## config.mk

```make
export PLATFORM = asap7
export DESIGN_NAME = if_fetch_unit
export DESIGN_NICKNAME = d
export VERILOG_FILES = /design/src/rtl/if_fetch_unit.sv
export SDC_FILE = /design/constraint.sdc
export NUM_CORES = 1
export LEC_CHECK = 0
export ABC_AREA = 1
export BUFFER_PORTS_ARGS = -buffer_cell BUFx2_ASAP7_75t_R
export CORE_UTILIZATION = 52
export CORNER = BC
export DETAILED_ROUTE_END_ITERATION = 7
export PLACE_DENSITY = 0.85
export REMOVE_ABC_BUFFERS = 1
export SYNTH_ARGS = -nofsm -noshare
export SYNTH_HDL_FRONTEND = slang
export SYNTH_SLANG_ARGS = --single-unit
export TNS_END_PERCENT = 1
```

## constraint.sdc

```tcl
# times in ps, capacitances in fF
create_clock -name clk -period 190 [get_ports clk]
set_clock_uncertainty 20 [all_clocks]
set_input_delay 19 -clock clk [delete_from_list [all_inputs] [get_ports clk]]
set_output_delay 19 -clock clk [all_outputs]
set_load 0.5 [all_outputs]
```

## src/rtl/if_fetch_unit.sv

```systemverilog
// RV32I instruction-fetch stage: owns the PC, runs a req/ack fetch to instruction memory and holds the fetched word for the decoder.
// Optional misaligned-PC fault detection is compiled in with `define IF_MISALIGN_CHECK_EN.
module if_fetch_unit #(
  parameter logic [31:0] RESET_PC = 32'h0000_0000,
  parameter logic [31:0] NOP_INS  = 32'h0000_0013
) (
  input  logic        clk,
  input  logic        rst,
  input  logic        run,
  output logic        imem_req,
  output logic [31:0] imem_addr,
  input  logic [31:0] imem_rdata,
  input  logic        imem_ack,
  output logic [31:0] ins,
  output logic        ins_valid,
  output logic [31:0] ins_pc,
  input  logic        ins_taken,
  input  logic        redirect,
  input  logic [31:0] redirect_pc,
  output logic        busy,
  output logic        fetch_fault
);

  typedef enum logic [1:0] {IDLE, FETCH, FLUSH, HOLD} state_t;

  state_t      state;
  state_t      state_next;
  logic [31:0] pc;
  logic [31:0] pc_pending;
  logic        req_gap;     // forces one idle request cycle after a redirect that coincided with ack
  logic        misaligned;
  logic        fetch_live;

`ifdef IF_MISALIGN_CHECK_EN
  assign misaligned = (pc[1:0] != 2'b00);
`else
  assign misaligned = 1'b0;
`endif

  // A request is only on the bus in FETCH when neither the gap cycle nor a fault is pending.
  assign fetch_live = (state == FETCH) && !req_gap && !misaligned;

  // NOTE: sequential state uses non-blocking assignments so every register samples pre-edge values.
  always_ff @(posedge clk) begin
    if (rst) begin
      state <= IDLE;
    end else begin
      state <= state_next;
    end
  end

  // NOTE: every combinational output gets a default first, so no path can infer a latch.
  always_comb begin
    state_next = state;
    case (state)
      IDLE: begin
        if (run) state_next = FETCH;
      end
      FETCH: begin
        if (misaligned) begin
          if (!redirect) state_next = HOLD;
        end else if (fetch_live) begin
          if (imem_ack)      state_next = redirect ? FETCH : HOLD;
          else if (redirect) state_next = FLUSH;
        end
      end
      FLUSH: begin
        if (imem_ack) state_next = run ? FETCH : IDLE;
      end
      HOLD: begin
        if (redirect || ins_taken) state_next = run ? FETCH : IDLE;
      end
    endcase
  end

  always_comb begin
    imem_req = fetch_live || (state == FLUSH);
    busy     = (state != IDLE);
`ifdef IF_MISALIGN_CHECK_EN
    imem_addr = pc;
`else
    imem_addr = {pc[31:2], 2'b00};
`endif
  end

  always_ff @(posedge clk) begin
    if (rst) begin
      pc         <= RESET_PC;
      pc_pending <= RESET_PC;
      ins        <= NOP_INS;
      ins_pc     <= RESET_PC;
      ins_valid  <= 1'b0;
      req_gap    <= 1'b0;
    end else begin
      req_gap <= 1'b0;
      case (state)
        IDLE: begin
          if (redirect) pc <= redirect_pc;
        end
        FETCH: begin
          if (misaligned) begin
            if (redirect) begin
              pc <= redirect_pc;
            end else begin
              ins_pc    <= pc;
              ins       <= NOP_INS;
              ins_valid <= 1'b1;
            end
          end else if (!fetch_live) begin
            if (redirect) pc <= redirect_pc;
          end else if (imem_ack) begin
            if (redirect) begin
              pc      <= redirect_pc;
              req_gap <= 1'b1;
            end else begin
              ins       <= imem_rdata;
              ins_pc    <= pc;
              pc        <= pc + 32'd4;
              ins_valid <= 1'b1;
            end
          end else if (redirect) begin
            pc_pending <= redirect_pc;
          end
        end
        FLUSH: begin
          // The old address stays on the bus until ack; the returned word is dropped.
          if (imem_ack)      pc <= redirect ? redirect_pc : pc_pending;
          else if (redirect) pc_pending <= redirect_pc;
        end
        HOLD: begin
          if (redirect) begin
            pc        <= redirect_pc;
            ins       <= NOP_INS;
            ins_valid <= 1'b0;
          end else if (ins_taken) begin
            ins_valid <= 1'b0;
          end
        end
      endcase
    end
  end

`ifdef IF_MISALIGN_CHECK_EN
  always_ff @(posedge clk) begin
    if (rst) begin
      fetch_fault <= 1'b0;
    end else if ((state == FETCH) && misaligned && !redirect) begin
      fetch_fault <= 1'b1;
    end else if ((state == HOLD) && (redirect || ins_taken)) begin
      fetch_fault <= 1'b0;
    end
  end
`else
  assign fetch_fault = 1'b0;
`endif

endmodule

```

After elaboration in Yosys (flattened, before gate mapping)
Index checks and enable logic that the tools add are counted.
{ "word_totals": {"elab_cells": 72, "ram_bits": 0, "output_inout_bits": 100, "reg_bits": 132, "inputBits": 70, "memories": 0, "latch_bits": 0, "romBits": 0} }
{ "op_classes": {"n_eq_ne": 13, "n_reduce_logical": 16, "bitwise": 4, "order_cmp": 0, "n_mux": 31, "n_shift": 0, "n_addsub": 1, "multipliers": 0, "div_mod_pow": 0} }
{ "ops": {"columns": ["cell", "count"], "rows": [
  ["2-to-1 mux 32 bit", 12],
  ["one-hot mux 32 bit (2 select lines)", 2],
  ["one-hot mux 32 bit (3 select lines)", 1],
  ["adder 32 x 3 -> 32 bit, second input constant", 1],
  ["AND reduction 5 bit", 3],
  ["2-to-1 mux 2 bit", 7],
  ["!= test 2 bit, second input constant", 6],
  ["!= test 3 bit, second input constant", 3],
  ["one-hot mux 2 bit (4 select lines)", 1],
  ["2-to-1 mux 1 bit", 7],
  ["nonzero test 2 bit", 3],
  ["== test 2 bit, second input constant", 2],
  ["inverter 1 bit", 4],
  ["AND reduction 2 bit", 2],
  ["AND reduction 4 bit", 1],
  ["OR reduction 4 bit", 1],
  ["== test 2 x 1 -> 1 bit, second input constant", 1],
  ["logical NOT 2 bit", 1],
  ["logical OR 1 bit", 2],
  ["!= test 2 x 1 -> 1 bit, second input constant", 1],
  ["one-hot mux 1 bit (2 select lines)", 1],
  ["OR reduction 2 bit", 1],
  ["logical AND 1 bit", 1],
  ["logical NOT 1 bit", 1]
]} }

Logic depth before layout (Yosys ltp)
Gate-level depths: netlist of the first run.
{ "logic_depth": {"depth_word": 5, "ltp_mapped": 11, "ltp_nobuf": 9} }

Least setup slack after synthesis of the first run
No wires, ideal clock.
{ "synth_path": {"kind": "reg-to-reg", "startpoint": "register pc[2]", "endpoint": "register pc[17]", "path_slack_ps": -22.4, "required_time_ps": 155.0, "path_buffers": 0, "period_less_slack_ps": 212.4, "arrival_ps": 177.4, "setup_ps": 15.0, "path_stages_with_launch": 9, "cell_sequence": "DFFHQNx1 NOR2x2 AND2x2 NAND2x2 NOR2x1 NAND2x2 AND3x1 OAI21x1 AOI21x1"} }
{ "synth_via": {"elab_chain_cells": 5} }
{ "synth_lines": {"columns": ["item", "line_no", "text"], "rows": [
  ["start: declaration", "28", "logic [31:0] pc;"],
  ["start signal: assignment", "98", "if (redirect) pc <= redirect_pc;"],
  ["start signal: assignment", "103", "pc <= redirect_pc;"],
  ["start signal: assignment", "110", "if (redirect) pc <= redirect_pc;"],
  ["adder 32 x 3 -> 32 bit", "118", "pc <= pc + 32'd4;"],
  ["2-to-1 mux 32 bit", "112", "if (redirect) begin"],
  ["2-to-1 mux 32 bit", "111", "end else if (imem_ack) begin"],
  ["2-to-1 mux 32 bit", "109", "end else if (!fetch_live) begin"],
  ["one-hot mux 32 bit (3 select lines)", "96", "case (state)"]
]} }
No other way between the ends. The select of a mux whose other input is x is not followed.
A chain may end at the register's enable or synchronous reset.

Final worst setup path of the first run
{ "layout_path": {"startpoint": "register state[0]", "endpoint": "register ins[19]"} }
{ "layout_via": {"elab_chain_cells": 4, "word_cells_on_any_way": 10, "classes_between": "eq/ne: 6; mux: 1; reduce/logical: 3"} }
{ "layout_lines": {"columns": ["item", "line_no", "text"], "rows": [
  ["start: declaration", "26", "state_t state;"],
  ["start signal: assignment", "48", "state <= state_next;"],
  ["== test 2 x 1 -> 1 bit", "41, 96", null],
  ["logical AND 1 bit", "41", "assign fetch_live = (state == FETCH) && !req_gap && !misaligned;"],
  ["!= test 2 x 1 -> 1 bit (no line)", null, null],
  ["AND reduction 5 bit (no line)", null, null],
  ["end signal: assignment", "116", "ins <= imem_rdata;"],
  ["end: declaration", "14", "output logic [31:0] ins,"]
]} }
Several ways; a longest one is shown, not always the timed one.

==> impl_metrics.env, run 1 <==
export IMPL_ir_worst_vdd_mv=11.5
export IMPL_seqPwrFrac_pct=30.0
export IMPL_mostFrequentLayoutCell="BUFx2"
export IMPL_busiest_layer="M2"
export IMPL_viasPerCell=6.98
export IMPL_clock_latency_ps=63
export IMPL_rrSetupSlack_ps=-45
export IMPL_switchingPower_w=0.00175
export IMPL_post_route_util_pct=73.5
export IMPL_fin_nets=1539
export IMPL_clock_sinks=132
export IMPL_clk_path_buf_depth=2
export IMPL_status="finished with violations"
export IMPL_crit_start="state[0]"
export IMPL_slew_viol_final=0
export IMPL_multiInputGateArea_um2=65.5
export IMPL_max_slew_margin_pct=83.8
export IMPL_grt_max_degree=35
export IMPL_pin_count=170
export IMPL_worst_setup_path_type="reg2reg"
export IMPL_seq_area_um2=38.6
export IMPL_drt_pass1_iterations=4
export IMPL_n_fill_cell=982
export IMPL_setup_viol=144
export IMPL_fp_row_count=55
export IMPL_power_leakage_nw=111
export IMPL_m3_usage_pct=28.4
export IMPL_fin_crit_ps=235
export IMPL_die_w_um=17.1
export IMPL_combPwrFrac_pct=46.7
export IMPL_diodes=0
export IMPL_start_util_pct=53.3
export IMPL_drv_cap=0
export IMPL_final_antenna_net_count=0
export IMPL_final_cell_mix="BUFx2, OA21x2, INVx1, DFFHQNx1, BUFx3"
export IMPL_p_int_w=0.00337
export IMPL_cp_start_kind="flip-flop"
export IMPL_m2_usage_pct=29.5
export IMPL_root_buffer="BUFx4"
export IMPL_core_area_um2=224
export IMPL_synthToLayoutAreaGrowth_pct=37.9
export IMPL_hold_ws_ps=0.0356
export IMPL_max_freq_mhz=4250
export IMPL_first_iter_violations=151
export IMPL_fin_crit_sh_pct=124
export IMPL_vias=11100
export IMPL_r2r_start="state[0]"
export IMPL_ys_flop_type="DFFHQNx1"
export IMPL_grt_pass1_wl_um=5140
export IMPL_crit_path_end="ins[19]"
export IMPL_wl_per_cell_um=2.02
export IMPL_crit_fanout=32
export IMPL_synthArstFlopShare_pct=0
export IMPL_setup_ws_ps=-45.4
export IMPL_arrival_ps=274
export IMPL_finalWirelength_um=3220
export IMPL_grt_usage_pct=13.2
export IMPL_cts_tree="done"
export IMPL_path_clk_slew_ps=12
export IMPL_route_detailed_drc=0
export IMPL_ff2ff_path_depth=9
export IMPL_power_density_nw_per_um2=31200
export IMPL_hold_viol=0
export IMPL_yosysSeqAreaShare_pct=32.3
export IMPL_cp_end_kind="flip-flop"
export IMPL_syn_inst=1021
export IMPL_gp_congestion=0.562
export IMPL_drive_gt1_share_pct=57.4
export IMPL_die_h_um=17.1
export IMPL_required_ps=229
export IMPL_numCtsBuffers=17
export IMPL_switching_share_pct=34.2
export IMPL_htree_num_levels=4
export IMPL_worst_slew_pin_slew_ps=52.0
export IMPL_grt_pass1_vias=10500
export IMPL_yosysWarnings=1
export IMPL_clkPwrFrac_pct=23.3
export IMPL_min_delay_start="rst"
export IMPL_synth_area_um2=119
export IMPL_die_area_um2=294
export IMPL_hpwl_um=2120
export IMPL_syn_avg_cell_area_um2=0.117
export IMPL_rr_endpoint="ins[19]"
export IMPL_violations="setup timing"
export IMPL_setup_tns_ps=-3168
export IMPL_gr_total_overflow=0
export IMPL_rsz0062_at_grt="true"
export IMPL_ys_ff_latch=132
export IMPL_worstHoldPathType="in2reg"
export IMPL_m4_usage_pct=2.83
export IMPL_portBuffers=166
export IMPL_yosysUniqueCellTypes=40
## sequential cells by signal (all words and copies together), names as in the netlist
| name | count |
|---|---|
| ins_pc | 32 |
| pc_pending | 32 |
| req_gap | 1 |
| pc | 32 |
| ins | 32 |
| state | 2 |
| ins_valid | 1 |
## logic make-up (layout without fill, tap and decap cells)
family | Yosys count | in the layout | synth area share, %
other cells | 1 | 3 | 0.0367
flops | 132 | 132 | 32.3
xor+xnor | 2 | 2 | 0.269
compound gates | 380 | 380 | 34.7
buf+inv | 260 | 718 | 13.1
simple gates | 246 | 246 | 19.6
## metal layers
metal  wire length, um  part of all wire (%)  up-vias
M6                   0                     0        0
M3                1640                    51      868
M4                 370                    12      106
M1                   -                     -     4239
M2                1120                    35     5883
M7                   0                     0        -
M5                  82                   2.5        2
## power by group through the flow
stage          Clock [W]  Combinational [W]  Sequential (W)
3_3_place_gp           0            0.00207         0.00156
3_5_place_dp           0            0.00209         0.00156
5_1_grt          0.00123            0.00248         0.00154
4_1_cts          0.00120            0.00234         0.00153
6_report         0.00120            0.00239         0.00154
2_1_floorplan          0            0.00131         0.00159
## per-stage QoR
stage | total power [W] | worst slack, ps | instances | cell area (um2)
after floorplan | 0.00291 | -229 | 919 | 111
after global placement | 0.00363 | -28.7 | 1339 | 141
after detailed placement | 0.00365 | -32.2 | 1339 | 141
after CTS | 0.00507 | -44.0 | 1589 | 164
after global routing | 0.00526 | -50.4 | 1591 | 164
final | 0.00513 | -45.4 | 1591 | 164
## worst max-delay path: stages (launching register included)
cell and delay, ps:
DFFHQNx2 48, INVx4 11, BUFx3 14, BUFx3 12, AND3x1 19, AOI21x1 9
AO21x1 20, BUFx6f 18, AO22x1 30, AND2x2 17
## cell type report
type | count | area share, %
clock buffer | 23 | 2.85
timing repair buffer | 531 | 26.9
sequential | 132 | 23.5
multi-input combinational | 628 | 39.8
inverter | 156 | 4.54
tie | 3 | 0.0798
tap | 110 | 1.95
clock inverter | 8 | 0.452
## Yosys cell counts (7+ instances only)
cell	n	share of area, %
INVx1	148	5.4
OA21x2	147	13
DFFHQNx1	132	32
AO21x1	92	6.7
BUFx2	78	4.8
AND2x2	75	5.5
NOR2x1	56	4.1
NAND2x1	53	3.9
AOI21x1	42	4.1
OAI21x1	30	2.9
AO22x1	29	3.2
AND3x1	20	1.5
BUFx3	17	1.2
AOI221x1	9	1.5
OA211x2	9	0.88
OR4x1	8	0.68
NOR2x2	7	0.86
NOR3x1	7	0.94
## worst min-delay path by stage
stage                 to  depth (start not counted)
3_3_place_gp   ins_pc[0]                          1
6_report          pc[31]                          6
3_5_place_dp   ins_pc[1]                          1
4_1_cts          ins[23]                          6
2_1_floorplan  ins_valid                          1
5_1_grt          ins[13]                          6
## timing repair
action / CTS / global route
hold endpoints to repair: 106 / 2
resized for setup: 67 / 21
endpoints found under the setup margin: 154 / 159
hold buffers: 209 / 2
pin swaps: 2 / 4
setup buffers: 10 / 0
Power figures use the tool's default switching activity.
==> inputs of run 2 (changes only) <==
--- a/config.mk
+++ b/config.mk
@@ -5,9 +5,8 @@
 export SDC_FILE = /design/constraint.sdc
 export NUM_CORES = 1
 export LEC_CHECK = 0
-export ABC_AREA = 1
 export BUFFER_PORTS_ARGS = -buffer_cell BUFx2_ASAP7_75t_R
-export CORE_UTILIZATION = 52
+export CORE_UTILIZATION = 51
 export CORNER = BC
 export DETAILED_ROUTE_END_ITERATION = 7
 export PLACE_DENSITY = 0.85
==> run 2 against run 1 <==
  * The run still ends with setup timing unresolved
  * Synthesized area down 9.9%
  * Via count up 1.2%
  * First-iteration DRC count up 120%
  * Combinational power down 62%
  * Utilization up 0.80 points
  * Global-route usage up 2.1 points
  * Critical path depth down 2
  * Synthesized cell count down 13%
  * Count of clock-buffer cells in the layout up 3
  * Sequential power down 21%
  * Sequential share of layout area up 1.6 points
  * Largest cell class unchanged
==> impl_metrics.env, run 2 <==
export IMPL_critPathTopFamily="simple AND/OR/NAND/NOR gates"
export IMPL_path_clk_slew_ps=12
export IMPL_htree_num_levels=4
export IMPL_setup_tns_ps=-4742
export IMPL_root_buffer="BUFx4"
export IMPL_final_antenna_net_count=0
export IMPL_syn_inst=887
export IMPL_mostFrequentLayoutCell="BUFx2"
export IMPL_slew_viol_final=0
export IMPL_cp_cell_sequence="OR5x2 > OR3x2 > BUFx6f > OR3x1 > XNOR2x2 > OR3x1 > AOI221x1"
export IMPL_finalWirelength_um=3710
export IMPL_fin_nets=1417
export IMPL_worst_slew_pin_slew_ps=66.2
export IMPL_hold_viol=0
export IMPL_yosysTopAreaCell="DFFHQNx1"
export IMPL_clock_sinks=132
export IMPL_cts_tree="done"
export IMPL_clk_path_buf_depth=2
export IMPL_die_h_um=16.5
export IMPL_crit_path_frequent_cell="OR3x1"
export IMPL_portBuffers=166
export IMPL_fin_area_um2=154
export IMPL_crit_fanout=5
export IMPL_pre_cts_ws_ps=-56.5
export IMPL_route_detailed_drc=0
export IMPL_yosysSeqAreaShare_pct=35.8
export IMPL_max_slew_margin_pct=79.3
export IMPL_yosysMostFrequentCell="DFFHQNx1"
export IMPL_rsz0062_at_grt="true"
export IMPL_post_dp_cell_area_um2=127
export IMPL_power_density_nw_per_um2=22500
export IMPL_numCtsBuffers=17
export IMPL_synth_area_um2=107
export IMPL_violations="setup timing"
export IMPL_first_iter_violations=330
export IMPL_worst_setup_path_type="reg2reg"
export IMPL_core_area_um2=207
export IMPL_die_area_um2=273
export IMPL_netlist_top_cells_count="DFFHQNx1, INVx1, BUFx2, NAND2x1, OA211x2"
export IMPL_power_leakage_nw=106
export IMPL_max_stage_delay_ps=46
export IMPL_crit_cells=7
export IMPL_arrival_ps=276
export IMPL_fp_row_count=53
export IMPL_yosysWarnings=1
export IMPL_grt_max_degree=40
export IMPL_pin_count=170
export IMPL_yosysUniqueCellTypes=37
export IMPL_min_path_cells=6
export IMPL_grt_pass1_vias=10300
export IMPL_post_route_util_pct=74.3
export IMPL_synthToLayoutAreaGrowth_pct=43.3
export IMPL_diodes=0
export IMPL_synth_area_leaders="DFFHQNx1, OA211x2, NAND2x1"
export IMPL_fin_crit_sh_pct=130
export IMPL_grt_usage_pct=15.3
export IMPL_ys_flop_type="DFFHQNx1"
export IMPL_hpwl_um=1940
export IMPL_critPathSlowestCell="OR5x2"
export IMPL_die_w_um=16.5
export IMPL_setup_viol=139
export IMPL_setup_ws_ps=-56.4
export IMPL_drive_gt1_share_pct=60.1
export IMPL_viasPerCell=7.66
export IMPL_worstHoldPathType="in2reg"
export IMPL_synth_top_area_share_pct=35.8
export IMPL_required_ps=219
export IMPL_drt_pass1_iterations=4
export IMPL_max_freq_mhz=4060
export IMPL_cp_end_kind="flip-flop"
export IMPL_final_cell_mix="BUFx2, DFFHQNx1, BUFx3"
export IMPL_timing_critical_path_buf_inv=1
export IMPL_drv_cap=0
export IMPL_syn_avg_cell_area_um2=0.121
export IMPL_hold_ws_ps=1.26
export IMPL_synthArstFlopShare_pct=0
export IMPL_grt_pass1_wl_um=5220
export IMPL_start_util_pct=51.9
export IMPL_ys_ff_latch=132
export IMPL_ff2ff_path_depth=7
export IMPL_clock_latency_ps=65
export IMPL_cp_start_kind="flip-flop"
export IMPL_fin_crit_ps=246
export IMPL_status="finished with violations"
export IMPL_ir_worst_vdd_mv=10.6
export IMPL_gr_total_overflow=0
export IMPL_gp_congestion=0.573
export IMPL_wl_per_cell_um=2.53
export IMPL_vias=11200
## run 2: cell count changes in the layout (fill, tap and decap cells not counted), sizes merged, moves of 33 or more
| cell | before | now |
|---|---|---|
| OA21 | 147 | 36 |
| AOI21 | 42 | 8 |
| INV | 164 | 125 |
| NOR2 | 63 | 18 |
| NAND2 | 56 | 98 |
| OA211 | 9 | 77 |
| OR3 | 4 | 37 |
| AO21 | 92 | 39 |
## run 2: final cells by class
type                       instances  area [um2]
timing repair buffer             548        44.5
clock buffer                      26        5.53
multi-input combinational        526        55.9
sequential                       132        38.5
clock inverter                     6       0.554
tap                              106        3.09
inverter                         119        5.61
tie                                3       0.131
fill                             776        53.2
## run 2: logic make-up after synthesis
kind of cell | Yosys count | synth area share, %
simple gates | 264 | 22.4
compound gates | 250 | 27.5
buf+inv | 228 | 12.4
flops | 132 | 35.8
xor+xnor | 12 | 1.79
other cells | 1 | 0.0407
## run 2: where the power goes
part | switching [W] | total (W) | internal [W]
Clock | 0.000497 | 0.00133 | 0.000838
Sequential | 0.0000549 | 0.00121 | 0.00116
Combinational | 0.000412 | 0.000916 | 0.000504
Total | 0.000964 | 0.00346 | 0.00250
## run 2: timing repair
action,4_1_cts,5_1_grt
resized for setup,30,43
setup buffers,3,4
hold buffers,243,7
hold endpoints to repair,99,7
pin swaps,69,31
setup endpoints to repair,138,151
## run 2: worst min-delay path, delay by kind of cell
family          cells  cell delay (ps)
simple gates        1               13
buf+inv             4               48
compound gates      1               17
## run 2: metrics by stage
stage | instances | power [W]
3_3_place_gp | 1177 | 0.00195
5_1_grt | 1466 | 0.00351
3_5_place_dp | 1177 | 0.00196
4_1_cts | 1455 | 0.00337
2_1_floorplan | 780 | 0.00167
6_report | 1466 | 0.00346
## run 2: path summary, 6_finish.rpt
kind             startpoint       to  slack (ps)
max                   pc[6]   pc[25]         -56
min          imem_rdata[26]  ins[26]           1
max reg2reg           pc[6]   pc[25]         -56
min reg2reg          ins[0]   ins[0]          27
## run 2: layer usage
layer | part of all wire [%] | wire length [um] | up-vias | track usage [%]
M3 | 51 | 1870 | 1261 | 33.4
M2 | 27 | 1000 | 5715 | 29.6
M6 | 0.13 | 5 | 0 | 0
M5 | 8.0 | 298 | 7 | 6.38
M4 | 14 | 527 | 292 | 4.51
M7 | 0 | 0 | - | 0
M1 | - | - | 3953 | -
==> inputs of run 3 (changes only) <==
--- a/config.mk
+++ b/config.mk
@@ -6,10 +6,10 @@
 export NUM_CORES = 1
 export LEC_CHECK = 0
 export BUFFER_PORTS_ARGS = -buffer_cell BUFx2_ASAP7_75t_R
-export CORE_UTILIZATION = 51
+export CORE_UTILIZATION = 56
 export CORNER = BC
 export DETAILED_ROUTE_END_ITERATION = 7
-export PLACE_DENSITY = 0.85
+export PLACE_DENSITY = 0.8
 export REMOVE_ABC_BUFFERS = 1
 export SYNTH_ARGS = -nofsm -noshare
 export SYNTH_HDL_FRONTEND = slang
==> constraint.sdc (replaced) <==
# times in ps, capacitances in fF
create_clock -name clk -period 240 [get_ports clk]
set_clock_uncertainty 20 [all_clocks]
set_input_delay 24 -clock clk [delete_from_list [all_inputs] [get_ports clk]]
set_output_delay 24 -clock clk [all_outputs]
set_load 1 [all_outputs]
==> run 3 against run 2 <==
  * The run still ends with setup timing unresolved
  * Setup slack improved by 54 ps
  * Register-to-register slack improved by 54 ps
  * Clock power decreased by 21%
  * Critical path depth decreased by 1
==> impl_metrics.env, run 3 (synthesized netlist as in run 2, its figures left out) <==
export IMPL_status="finished with violations"
export IMPL_violations="setup timing"
export IMPL_worst_slew_pin_slew_ps=72.0
export IMPL_max_slew_margin_pct=77.5
export IMPL_ir_worst_vdd_mv=7.32
export IMPL_setup_ws_ps=-2.87
export IMPL_final_cell_mix="BUFx2, DFFHQNx1, INVx1"
export IMPL_rsz0062_at_grt="true"
export IMPL_crit_fanout=4
export IMPL_pre_cts_ws_ps=-6.75
export IMPL_hpwl_um=1800
export IMPL_root_buffer="BUFx4"
export IMPL_numCtsBuffers=17
export IMPL_grt_max_degree=38
export IMPL_power_leakage_nw=96.9
export IMPL_clock_latency_ps=62
export IMPL_worstHoldPathType="in2reg"
export IMPL_wl_per_cell_um=2.17
export IMPL_die_area_um2=251
export IMPL_switchingPower_w=0.000716
export IMPL_cp_end_kind="flip-flop"
export IMPL_htree_num_levels=4
export IMPL_finalWirelength_um=3000
export IMPL_hold_viol=0
export IMPL_power_density_nw_per_um2=18200
export IMPL_seqPwrFrac_pct=36.1
export IMPL_clk_path_buf_depth=2
export IMPL_pin_count=170
export IMPL_worst_setup_path_type="reg2reg"
export IMPL_arrival_ps=283
export IMPL_path_clk_slew_ps=12
export IMPL_core_area_um2=186
export IMPL_gp_congestion=0.581
export IMPL_drt_pass1_iterations=4
export IMPL_portBuffers=166
export IMPL_slew_viol_final=0
export IMPL_fp_row_count=50
export IMPL_fin_nets=1344
export IMPL_setup_tns_ps=-5.59
export IMPL_drive_gt1_share_pct=55.7
export IMPL_combPwrFrac_pct=24.3
export IMPL_gr_total_overflow=0
export IMPL_cp_start_kind="flip-flop"
export IMPL_die_w_um=15.8
export IMPL_fin_crit_ps=243
export IMPL_required_ps=280
export IMPL_clock_sinks=132
export IMPL_n_fill_cell=820
export IMPL_grt_pass1_wl_um=4690
export IMPL_cts_tree="done"
export IMPL_first_iter_violations=252
export IMPL_setup_viol=5
export IMPL_die_h_um=15.8
export IMPL_clkPwrFrac_pct=39.6
export IMPL_synthToLayoutAreaGrowth_pct=35.4
export IMPL_max_freq_mhz=4120
export IMPL_min_path_cells=5
export IMPL_p_int_w=0.00193
export IMPL_vias=10000
export IMPL_viasPerCell=7.25
export IMPL_diodes=0
export IMPL_fin_crit_sh_pct=101
export IMPL_final_antenna_net_count=0
export IMPL_ff2ff_path_depth=6
export IMPL_drv_cap=0
export IMPL_grt_pass1_vias=9726
export IMPL_mostFrequentLayoutCell="BUFx2"
export IMPL_route_detailed_drc=0
export IMPL_start_util_pct=57.8
export IMPL_switching_share_pct=27.1
export IMPL_grt_usage_pct=14.6
-- run 3: critical path, cell delays in order, from the launching register on --
cell,delay [ps]
DFFHQNx1,38
OR5x2,46
OR4x2,36
OR4x1,30
OA21x2,19
OR4x1,24
OA211x2,27
-- run 3: final timing paths --
path,end,slack [ps],from
worst max register to register,pc[22],-3,pc[5]
worst max-delay path,pc[22],-3,pc[5]
worst min register to register,ins[1],27,ins[1]
worst min-delay path,pc_pending[22],3,redirect_pc[22]
-- run 3: stage by stage --
stage	instances	cell area (um2)	utilization, %	total power [W]	hold WS, ps
2_1_floorplan	780	99.3	-	0.00133	-1.27
3_3_place_gp	1119	121	65.3	0.00151	25.9
3_5_place_dp	1119	121	65.3	0.00151	26.4
4_1_cts	1382	145	77.9	0.00262	0.0555
5_1_grt	1386	145	78.3	0.00269	0.943
6_report	1386	145	78.3	0.00264	2.51
-- run 3: power by group through the flow --
stage | registers, W | logic, W | clock network [W]
6_report | 0.000954 | 0.000643 | 0.00105
3_5_place_dp | 0.000977 | 0.000535 | 0
2_1_floorplan | 0.000993 | 0.000339 | 0
5_1_grt | 0.000956 | 0.000665 | 0.00107
3_3_place_gp | 0.000977 | 0.000532 | 0
4_1_cts | 0.000953 | 0.000625 | 0.00104
-- run 3: repair_timing --
| action | CTS | global route |
|---|---|---|
| hold buffers | 226 | 1 |
| hold endpoints to repair | 99 | 1 |
| pin swaps | 9 | 5 |
| setup buffers | 6 | 3 |
| resized for setup | 6 | 6 |
| setup endpoints to repair | 4 | 84 |
-- run 3: area by class of cell --
type / instances / area, um2 / share of cell area (%)
tap: 100 / 2.92 / 2.00
tie: 3 / 0.131 / 0.0902
sequential: 132 / 38.5 / 26.5
inverter: 119 / 5.26 / 3.62
timing repair buffer: 475 / 36.8 / 25.3
clock inverter: 6 / 0.569 / 0.391
multi-input combinational: 526 / 55.8 / 38.3
clock buffer: 25 / 5.54 / 3.81
-- run 3: routing by layer --
| metal | vias to the layer above | wire length (um) | track usage (%) |
|---|---|---|---|
| M5 | 2 | 177 | 5.50 |
| M6 | 0 | 0 | 0 |
| M3 | 837 | 1530 | 31.7 |
| M2 | 5215 | 920 | 29.7 |
| M4 | 184 | 372 | 3.80 |
| M1 | 3806 | - | - |
| M7 | - | 0 | 0 |
